[src/rtl/fetch_unit.sv]
// Instruction fetch unit.
// Issues single-cycle fetch handshakes from fetch_pc, holds one fetched
// instruction for decode, and handles branch/jump redirects. A redirect to a
// target that is not word-aligned parks the unit in a sticky ERROR state
// that only reset can leave.
module fetch_unit #(
   parameter logic [31:0] RESET_PC = 32'h0000_0000
) (
   input  logic        clk,
   input  logic        rst,
   input  logic        pc_update_control,
   input  logic [31:0] pc_update_val,
   input  logic        stall,
   output logic        imem_req,
   output logic [31:0] imem_addr,
   input  logic        imem_ack,
   input  logic [31:0] imem_rdata,
   output logic        instr_valid,
   output logic [31:0] instr,
   output logic [31:0] instr_pc,
   output logic        misalign_err
);

   typedef enum logic [1:0] {
      BOOT   = 2'd0,
      FETCH  = 2'd1,
      BUBBLE = 2'd2,
      ERROR  = 2'd3
   } state_t;

   state_t      state;
   logic [31:0] fetch_pc;
   logic        handshake;
   logic        target_misaligned;

   // A request must react to a redirect in the same cycle so that a
   // colliding ack can never complete, which is why it is combinational.
   assign imem_req          = (state == FETCH) && !pc_update_control
                              && (!instr_valid || !stall);
   assign handshake         = imem_req && imem_ack;
   assign imem_addr         = fetch_pc;
   assign target_misaligned = (pc_update_val[1:0] != 2'b00);

   // Fetch state machine, program counter and the held instruction register.
   always_ff @(posedge clk) begin
      if (rst) begin
         state        <= BOOT;
         fetch_pc     <= RESET_PC;
         instr_valid  <= 1'b0;
         instr        <= 32'h0000_0000;
         instr_pc     <= 32'h0000_0000;
         misalign_err <= 1'b0;
      end else begin
         case (state)
            BOOT, FETCH, BUBBLE: begin
               if (pc_update_control) begin
                  // Redirect flushes the held instruction even under stall.
                  instr_valid <= 1'b0;
                  if (target_misaligned) begin
                     misalign_err <= 1'b1;
                     state        <= ERROR;
                  end else begin
                     fetch_pc <= pc_update_val;
                     state    <= BUBBLE;
                  end
               end else if (state == FETCH) begin
                  if (handshake) begin
                     instr       <= imem_rdata;
                     instr_pc    <= fetch_pc;
                     instr_valid <= 1'b1;
                     fetch_pc    <= fetch_pc + 32'd4;
                  end else if (instr_valid && !stall) begin
                     // Decode consumed the instruction and nothing replaced it.
                     instr_valid <= 1'b0;
                  end
               end else begin
                  // BOOT and BUBBLE each last a single idle cycle.
                  state <= FETCH;
               end
            end
            ERROR: begin
               instr_valid  <= 1'b0;
               misalign_err <= 1'b1;
            end
            default: begin
               state <= BOOT;
            end
         endcase
      end
   end

endmodule

[config.mk]
export PLATFORM = asap7
export DESIGN_NAME = fetch_unit
export DESIGN_NICKNAME = d
export VERILOG_FILES = /design/src/rtl/fetch_unit.sv
export SDC_FILE = /design/constraint.sdc
export NUM_CORES = 1
export LEC_CHECK = 0
export BUFFER_PORTS_ARGS = -buffer_cell BUFx2_ASAP7_75t_R
export CAP_MARGIN = 20
export CORE_MARGIN = 1
export CORE_UTILIZATION = 38
export CORNER = BC
export CTS_CLUSTER_SIZE = 25
export DETAILED_ROUTE_END_ITERATION = 6
export GPL_TIMING_DRIVEN = 0
export PLACE_DENSITY_LB_ADDON = 0.3
export RECOVER_POWER = 100
export REMOVE_ABC_BUFFERS = 1
export SYNTH_ARGS = -nofsm -noshare
export SYNTH_HDL_FRONTEND = slang
export SYNTH_SLANG_ARGS = --single-unit
[constraint.sdc]
# times in ps, capacitances in fF
create_clock -name clk -period 580 [get_ports clk]
set_input_delay 116 -clock clk [delete_from_list [all_inputs] [get_ports clk]]
set_output_delay 116 -clock clk [all_outputs]
set_load 2 [all_outputs]
==> metrics.cfg, run 1 <==
[place]
numPortBuffers = 167
gp_congestion = 0.5675
dpl.hpwl_mm = 1.299

[route]
drcViolationCount = 0
vias = 6028
vias_per_cell = 7.236
wirelength_mm = 1.836
wire_per_inst_um = 2.204
antenna_left = 0
dr.pass1.iters = 4
first_iter_violations = 164

[clock_network]
htreeDepth = 3
numCtsBuffers = 9
hold_buffers = 0
cts_buffer_depth = 2
clk_latency_ps = 52
cts.clk_slew.worst_paths_ps = 23
cts_tree = done
postCtsSetupBuffers = 0
ctsRootBufferMaster = BUFx4
cts_resized = 0
cts_num_sinks = 100

[die]
fp.dieArea_um2 = 248.9
start_util_pct = 38.95
rows = 50
coreArea_um2 = 185.2
die_y_um = 15.78
die_x_um = 15.78
num_io_pins = 168

[cells_and_area]
layout_common_cells = 168 x BUFx2, 113 x INVx1, 100 x DFFHQNx1
area_growth_pct = 20.48
fillers = 993
drive_above_1_share_pct = 42.02
layout_commonest_cell = BUFx2
antennaDiodeCount = 0
final_core_util_pct = 46.93
num-nets-final = 797

[grt]
grtUsageTotal_pct = 8.671
grt_pass1_wl_mm = 2.778
grt_pass1_vias = 5414
busiest_layer = M2
grt_overflow = 0
gr-usage-m3_pct = 15.57
grt_max_degree = 65
m2_usage_pct = 21.31
grtUsagem4_pct = 2.640

[sta]
final_max_slew_viol_count = 0
hold_ws_ps = 41.25
worstMarginPinSlew_ps = 179.9
tns_ps = 0
max_slew_margin_pct = 43.78
fin_skew_ps = 4.791
hold_viol = 0
min_period_ps = 403.8
fmax_mhz = 2477
setup_violations = 0
fin_crit_sh_pct = 69.61
rsz0062_at_grt = no

[outcome]
status = complete, no violations

[logic_synthesis]
netlist_instances = 591
ys_warn_count = 1
synth_seq_cells = 100
netlist_area_um2 = 72.13
synth_ff_type = DFFHQNx1
ys_seq_area_share_pct = 40.43
ys_types = 33
synth.avg_cell_area_um2 = 0.1220
synthArstFlopShare_pct = 0

[pwr]
combinationalPowerShare_pct = 16.1
intPower_uw = 413.1
leakage_uw = 0.05519
powerDensity_nw_per_um2 = 6588
peakVddDrop_uv = 1889
clockPowerShare_pct = 33.9
seqPwrFrac_pct = 50.0
switching_share_pct = 27.83
switchingPower_uw = 159.3

[critical_path]
critical_path_class = in -> out
required_ps = 464
rr_startpoint = instr_valid$_SDFFE_PP0P_
crit_path_start_kind = input pin
endpoint_kind = output port
cp.arrival_ps = 288
cp-startpoint = pc_update_control
critPathMaxFanout = 27

[job]
max_cap_viol_count = 0

[hold_path]
hp-class = reg -> reg
worstHoldStart = instr_pc[24]$_SDFFE_PP0P_

==> metrics by stage <==
step,area (µm²),power (µW),instances,setup WS (ps)
after global placement,83.72,389.6,813,86.76
after detailed placement,84.61,389.4,817,151.1
after floorplan,68.63,353.9,546,184.5
final,86.90,572.5,833,176.2
after CTS,87.16,575.6,833,178.6
after global routing,86.90,587.1,833,171.5
==> area by class of cell <==
type,count,area (µm²),area share [%]
multi-input cells,333,34.53,39.73
clock inverters,5,0.7582,0.8725
flip-flops and latches,100,29.16,33.56
inverters,113,4.943,5.688
clock buffers,11,1.793,2.064
repair buffers,171,12.80,14.73
well taps,100,2.916,3.356
==> worst paths after layout <==
check                                    end  slack [ps]  cells after the start
setup / recovery                    imem_req         176                      4
hold / removal     instr_pc[24]$_SDFFE_PP0P_          41                      1
setup reg to reg  imem_addr[26]$_SDFFE_PP0P_         299                      6
hold reg to reg    instr_pc[24]$_SDFFE_PP0P_          41                      1
==> routing by layer <==
layer / vias to the layer above / wire [µm]
M7: - / 0
M6: 0 / 0
M5: 2 / 89
M4: 83 / 207
M3: 407 / 781
M2: 3206 / 758
M1: 2330 / -
==> synth_stat cells (6+ instances only) <==
library cell | number | area share (%)
INVx1 | 113 | 6.9
DFFHQNx1 | 100 | 40
OR3x1 | 81 | 9.8
OA211x2 | 71 | 11
BUFx2 | 38 | 3.8
OA21x2 | 27 | 3.8
NOR2x1 | 19 | 2.3
AO21x1 | 18 | 2.2
OR4x1 | 17 | 2.4
AO22x1 | 13 | 2.4
NAND2x1 | 12 | 1.5
AND2x2 | 11 | 1.3
AND3x1 | 10 | 1.2
AOI21x1 | 9 | 1.5
OR2x2 | 8 | 0.97
OR5x1 | 8 | 1.3
AND4x1 | 6 | 0.85
==> state kept, by name, indices dropped and copies added, names as in the netlist <==
signal and cells:
state 2, imem_addr 32, instr 32, misalign_err 1, instr_pc 32, instr_valid 1
==> critical path, stage by stage <==
cell and delay, ps:
BUFx2 36, INVx1 74, AND4x1 36, BUFx2 16
==> power groups by stage <==
stage | clock network (µW) | registers [µW] | logic, µW
global route | 203 | 287 | 96.5
CTS | 196 | 286 | 93.2
finish | 194 | 286 | 92.3
detailed placement | 0 | 297 | 92.7
global placement | 0 | 296 | 93.3
floorplan | 0 | 295 | 58.7
==> kinds of logic after synthesis <==
logic type,share of synthesized area (%)
and+or+nand+nor,22.44
buffers and inverters,11.70
DFF,40.43
AOI/OAI and AO/OA,25.43
No activity file was read; power rests on OpenSTA's default activity.
==> inputs of run 2 (changes only) <==
--- a/config.mk
+++ b/config.mk
@@ -5,6 +5,7 @@
 export SDC_FILE = /design/constraint.sdc
 export NUM_CORES = 1
 export LEC_CHECK = 0
+export ABC_AREA = 1
 export BUFFER_PORTS_ARGS = -buffer_cell BUFx2_ASAP7_75t_R
 export CAP_MARGIN = 20
 export CORE_MARGIN = 1
==> constraint.sdc (replaced) <==
# times in ps, capacitances in fF
create_clock -name clk -period 410 [get_ports clk]
set_input_delay 82 -clock clk [delete_from_list [all_inputs] [get_ports clk]]
set_output_delay 82 -clock clk [all_outputs]
set_load 2 [all_outputs]
==> metrics.cfg, run 2 <==
[outcome]
status = complete, no violations

[critical_path]
slowest_delay_ps = 67  ; -7 ps
critical_path_class = in -> reg
worstPathCellList = BUFx2 -> INVx3 -> AND2x2 -> NAND2x2 -> BUFx16f -> INVx2 -> BUFx16f -> OA21x2
rr_startpoint = instr_valid$_SDFFE_PP0P_
cp.arrival_ps = 436  ; +149 ps
cp_num_buf_inv = 5  ; +2
timing.rr.end = imem_addr[20]$_SDFFE_PP0P_
crit_path_start_kind = input pin
crit_family = buffers and inverters
crit_path_top_delay_cell = INVx3
critPathMaxFanout = 47  ; +74%
required_ps = 459  ; -5 ps
endpoint_kind = register
crit_top_cell = BUFx16f
ff2ff_setup_slack_ps = 75  ; -224 ps
r2r_cells = 9  ; +3

[sta]
fin_crit_sh_pct = 94.59
setup_ws_ps = 22.17  ; -154.1 ps
worstMarginPinSlew_ps = 198.2  ; +18.27 ps
fin_skew_ps = 3.653  ; -1.138 ps
max_slew_margin_pct = 38.07  ; -5.7 points
final_max_slew_viol_count = 0  ; unchanged
rsz0062_at_grt = no
setup_violations = 0  ; unchanged
hold_viol = 0  ; unchanged
tns_ps = 0  ; unchanged
fmax_mhz = 2578
min_period_ps = 387.8

[logic_synthesis]
synthArstFlopShare_pct = 0  ; unchanged
yosysTopAreaCell = DFFHQNx1
synth_seq_cells = 100  ; unchanged
synth.avg_cell_area_um2 = 0.1188  ; -2.7%
ys_seq_area_share_pct = 36.43  ; -4.0 points
netlist_area_um2 = 80.04  ; +11%
ys_warn_count = 1  ; unchanged
synthTopCellsByArea = DFFHQNx1 36%, OA21x2 17%, NOR2x1 9.0%, NAND2x1 6.8%, INVx1 5.8%
ys_types = 28  ; -15%
netlist.area_leader.share_pct = 36.43  ; -4.0 points
synth.most_common_cell = OA21x2
synth_ff_type = DFFHQNx1
synth_top_cells_by_count = 132 x OA21x2, 106 x INVx1, 100 x DFFHQNx1
netlist_instances = 674  ; +14%

[clock_network]
cts_num_sinks = 100  ; unchanged
ctsRootBufferMaster = BUFx4
cts_resized = 0  ; unchanged
numCtsBuffers = 9  ; unchanged
htreeDepth = 3  ; unchanged
cts_buffer_depth = 2  ; unchanged
clk_latency_ps = 50  ; -2 ps
postCtsSetupBuffers = 0  ; unchanged
cts.clk_slew.worst_paths_ps = 22  ; about the same
cts_tree = done
hold_buffers = 0  ; unchanged

[route]
dr.pass1.iters = 3  ; -1
wirelength_m2_um = 775  ; +2.2%
drcViolationCount = 0  ; unchanged
wl_m3_um = 726  ; -7.0%
first_iter_violations = 83  ; -49%
wire_per_inst_um = 1.901  ; -14%
dr_wl_m4_um = 179  ; -14%
vias_per_cell = 6.243  ; -14%
routed.top_layer = M5
vias = 5775  ; -4.2%
wirelength_mm = 1.758  ; -4.2%
antenna_left = 0  ; unchanged

[hold_path]
hp-class = reg -> reg
min_to = imem_addr[3]$_SDFFE_PP0P_
whs_path_depth = 1  ; unchanged
worstHoldStart = imem_addr[3]$_SDFFE_PP0P_

[die]
fp.dieArea_um2 = 272.7  ; +9.5%
coreArea_um2 = 207.1  ; +12%
num_io_pins = 168  ; unchanged
start_util_pct = 38.65  ; -0.30 points
rows = 53  ; +6.0%
die_y_um = 16.51  ; +4.7%
die_x_um = 16.51  ; +4.7%

[grt]
grtUsageTotal_pct = 7.952  ; -0.72 points
grt_overflow = 0  ; unchanged
grt_pass1_vias = 5516  ; +1.9%
grt_max_degree = 48  ; -26%
grt_pass1_wl_mm = 2.746  ; -1.2%

[cells_and_area]
antennaDiodeCount = 0  ; unchanged
layout_common_cells = 168 x BUFx2, 132 x OA21x2, 105 x INVx1
drive_above_1_share_pct = 43.10  ; +1.1 points
num-nets-final = 885  ; +11%
multiInputGateArea_um2 = 42.69  ; +24%
fillers = 1137  ; +15%
layout_commonest_cell = BUFx2
seqCellArea_um2 = 29.16  ; unchanged
area_growth_pct = 17.89

[place]
dpl.hpwl_mm = 1.302  ; +0.23%
pre_cts_slack_ps = -49.14  ; -200.2 ps
numPortBuffers = 167  ; unchanged
gp_congestion = 0.5650  ; -0.44%

[pwr]
peakVddDrop_uv = 2194  ; +16%
powerDensity_nw_per_um2 = 8381  ; +27%
leakage_uw = 0.05724  ; +3.7%

[job]
max_cap_viol_count = 0  ; unchanged

## run 2: cell count changes after synthesis, sizes merged, moves of 9 or more
| cell | before | now |
|---|---|---|
| NOR2 | 19 | 84 |
| OA211 | 71 | 0 |
| AO22 | 13 | 0 |
| OR3 | 81 | 0 |
| OAI21 | 2 | 24 |
| OA21 | 27 | 132 |
| NOR3 | 1 | 10 |
| AOI21 | 9 | 34 |
| AND2 | 11 | 24 |
| NAND2 | 12 | 63 |
| AO21 | 18 | 31 |
| OR4 | 18 | 0 |
## run 2: per-layer routing
layer  GRT usage [%]  vias up
M4             2.961       71
M5             2.720        0
M7                 0        -
M1                 -     2414
M2             19.47     3020
M6                 0        0
M3             14.01      270
## run 2: layout make-up
| cell class | count | share of cell area, % |
|---|---|---|
| multi-input combinational | 426 | 45.24 |
| inverter | 109 | 5.192 |
| tap | 106 | 3.276 |
| clock inverter | 3 | 0.2627 |
| sequential | 100 | 30.90 |
| clock buffer | 11 | 1.468 |
| timing repair buffer | 170 | 13.66 |
## run 2: how the worst max path moves through the flow
stage / startpoint / endpoint / slack [ps] / depth (start not counted)
after global placement: pc_update_control / instr_pc[16]$_SDFFE_PP0P_ / -336 / 6
after global routing: pc_update_control / instr_pc[6]$_SDFFE_PP0P_ / 11 / 8
after CTS: pc_update_control / instr_pc[16]$_SDFFE_PP0P_ / 12 / 8
after detailed placement: pc_update_control / instr_pc[16]$_SDFFE_PP0P_ / -49 / 8
final: pc_update_control / instr_pc[16]$_SDFFE_PP0P_ / 22 / 8
after floorplan: pc_update_control / instr[0]$_SDFFE_PP0P_ / -107 / 5
## run 2: kinds of logic (layout without fill, tap and decap cells)
family          Yosys count  in the layout  share of synthesized area, %
compound gates          225            225                         29.40
simple gates            197            197                         23.13
buf+inv                 148            293                         10.24
flops                   100            100                         36.43
xor+xnor                  4              4                        0.8015
## run 2: power breakdown
| group | switching (µW) | internal [µW] |
|---|---|---|
| sequential | 13.8 | 391 |
| clock | 127 | 90.4 |
| combinational | 87.7 | 81.6 |
| total | 228 | 562 |
## run 2: per-stage QoR
stage | hold WS (ps) | cells | instance area (µm²) | power (µW) | util (%)
after floorplan | 37.99 | 635 | 76.72 | 539.8 | -
after global placement | 39.45 | 908 | 91.99 | 597.0 | 44.42
after detailed placement | 40.11 | 911 | 93.04 | 589.1 | 44.92
after CTS | 40.51 | 925 | 94.67 | 796.1 | 45.71
after global routing | 42.28 | 925 | 94.36 | 817.0 | 45.56
final | 40.48 | 925 | 94.36 | 790.8 | 45.56
==> inputs of run 3 (changes only) <==
--- a/config.mk
+++ b/config.mk
@@ -6,13 +6,13 @@
 export NUM_CORES = 1
 export LEC_CHECK = 0
 export ABC_AREA = 1
-export BUFFER_PORTS_ARGS = -buffer_cell BUFx2_ASAP7_75t_R
 export CAP_MARGIN = 20
 export CORE_MARGIN = 1
-export CORE_UTILIZATION = 38
+export CORE_UTILIZATION = 25
 export CORNER = BC
 export CTS_CLUSTER_SIZE = 25
 export DETAILED_ROUTE_END_ITERATION = 6
+export DONT_BUFFER_PORTS = 1
 export GPL_TIMING_DRIVEN = 0
 export PLACE_DENSITY_LB_ADDON = 0.3
 export RECOVER_POWER = 100
==> metrics.cfg, run 3 (synthesis results as in run 2) <==
[sta]
fmax_mhz = 2709  ; +5.1%
fin_skew_ps = 5.099  ; +1.446 ps
fin_crit_sh_pct = 90.04  ; -4.6 points
min_period_ps = 369.2  ; -18.68 ps
hold_viol = 0  ; unchanged
setup_violations = 0  ; unchanged
rsz0062_at_grt = no
final_max_slew_viol_count = 0  ; unchanged
max_slew_margin_pct = 37.84  ; -0.23 points
hold_ws_ps = 27.01  ; -13.47 ps
setup_ws_ps = 40.84  ; +18.68 ps
worstMarginPinSlew_ps = 198.9  ; +0.7381 ps

[pwr]
peakVddDrop_uv = 2086  ; -4.9%
switching_share_pct = 29.56  ; +0.68 points
finalPower_uw = 752.1  ; -4.9%
clockPowerShare_pct = 28.8  ; +1.3 points
leakage_uw = 0.04814  ; -16%
intPower_uw = 529.7  ; -5.8%
switchingPower_uw = 222.3  ; -2.7%
powerDensity_nw_per_um2 = 9083  ; +8.4%
combinationalPowerShare_pct = 17.5  ; -3.9 points
seqPwrFrac_pct = 53.8  ; +2.7 points

[critical_path]
critPathMaxFanout = 44  ; -6.4%
required_ps = 454  ; -5 ps
slowest_delay_ps = 77  ; +10 ps
crit_path_start_kind = input pin
cp.arrival_ps = 413  ; -23 ps
crit_path_top_delay_cell = INVx2
endpoint_kind = register
critical_path_class = in -> reg
worstPathCellList = INVx2 -> AND2x2 -> NAND2x2 -> BUFx16f -> INVx2 -> BUFx16f -> OA21x2

[cells_and_area]
multiInputGateArea_um2 = 42.69  ; unchanged
area_growth_pct = 3.443
postLayoutCellArea_um2 = 82.80  ; -12%
layout_commonest_cell = OA21x2
antennaDiodeCount = 0  ; unchanged
seqCellArea_um2 = 29.16  ; unchanged
layout_common_cells = 132 x OA21x2, 106 x INVx1, 100 x DFFHQNx1
num-nets-final = 718  ; -19%
drive_above_1_share_pct = 28.48  ; -15 points
fillers = 1432  ; +26%

[job]
max_cap_viol_count = 0  ; unchanged

[die]
rows = 65  ; +23%
die_y_um = 19.89  ; +20%
fp.dieArea_um2 = 395.7  ; +45%
die_x_um = 19.89  ; +20%
num_io_pins = 168  ; unchanged
coreArea_um2 = 312.7  ; +51%
start_util_pct = 25.59  ; -13 points

[place]
numPortBuffers = 0  ; -100%
dpl.hpwl_mm = 1.407  ; +8.0%
pre_cts_slack_ps = -5.984  ; +43.16 ps
place_area_um2 = 81.56  ; -12%
gp_congestion = 0.5320  ; -5.8%

[clock_network]
cts_buffer_depth = 2  ; unchanged
postCtsSetupBuffers = 0  ; unchanged
cts_num_sinks = 100  ; unchanged
hold_buffers = 0  ; unchanged
numCtsBuffers = 9  ; unchanged
cts_tree = done
cts_resized = 0  ; unchanged
htreeDepth = 3  ; unchanged
ctsRootBufferMaster = BUFx4
cts.clk_slew.worst_paths_ps = 24  ; +2 ps
clk_latency_ps = 53  ; +3 ps

[route]
dr.pass1.iters = 3  ; unchanged
vias = 5129  ; -11%
antenna_left = 0  ; unchanged
vias_per_cell = 6.550  ; +4.9%
drcViolationCount = 0  ; unchanged
first_iter_violations = 78  ; -6.0%
wirelength_mm = 1.915  ; +8.9%
wire_per_inst_um = 2.446  ; +29%

[hold_path]
hp-class = in -> reg

[grt]
grt_overflow = 0  ; unchanged
grt_max_degree = 45  ; -6.3%
grtUsageTotal_pct = 5.884  ; -2.1 points
grt_pass1_vias = 4741  ; -14%
grt_pass1_wl_mm = 2.779  ; +1.2%

[outcome]
status = complete, no violations

==> run 3: cell count changes in the layout (fill, tap and decap cells not counted), sizes merged <==
cell,before,now
BUF,181,15
==> run 3: worst paths after layout <==
check | startpoint | endpoint | slack [ps] | cells after the start
hold / removal | rst | imem_addr[28]$_SDFFE_PP0P_ | 27 | 1
setup reg to reg | instr_valid$_SDFFE_PP0P_ | imem_addr[23]$_SDFFE_PP0P_ | 66 | 9
hold reg to reg | imem_addr[3]$_SDFFE_PP0P_ | imem_addr[3]$_SDFFE_PP0P_ | 40 | 1
setup / recovery | pc_update_control | instr_pc[4]$_SDFFE_PP0P_ | 41 | 7
==> run 3: critical path, delay by kind of cell <==
family / cells / cell delay [ps]
compound gates: 1 / 25
buf+inv: 4 / 178
simple gates: 2 / 76
==> run 3: final cells by class <==
cell class                      count  share of cell area, %
Tap cell                          130                  4.578
Sequential cell                   100                  35.22
Multi-Input combinational cell    426                  51.56
Clock buffer                       12                  1.620
Timing Repair Buffer                3                 0.8628
Clock inverter                      3                 0.2993
Inverter                          109                  5.864
==> run 3: routing by layer <==
layer  global-route usage (%)  vias to the layer above  wire length, µm
M7                          0                        -                0
M6                          0                        0                0
M5                      2.948                        0              140
M4                      3.454                      105              237
M3                      9.902                      277              753
M2                      12.94                     2666              782
M1                          -                     2081                -
==> run 3: metrics by stage <==
step | std cells | setup TNS (ps) | util, %
after floorplan | 635 | -6973 | -
after detailed placement | 768 | -78.73 | 26.08
after CTS | 783 | 0 | 26.59
after global routing | 783 | 0 | 26.48
final | 783 | 0 | 26.48
after global placement | 765 | -19089 | 25.74
==> run 3: power groups by stage <==
stage          registers, µW  logic [µW]  clock network (µW)
3_3_place_gp             419         141                   0
6_report                 404         131                 216
2_1_floorplan            418         122                   0
5_1_grt                  406         140                 234
4_1_cts                  405         132                 224
3_5_place_dp             419         132                   0
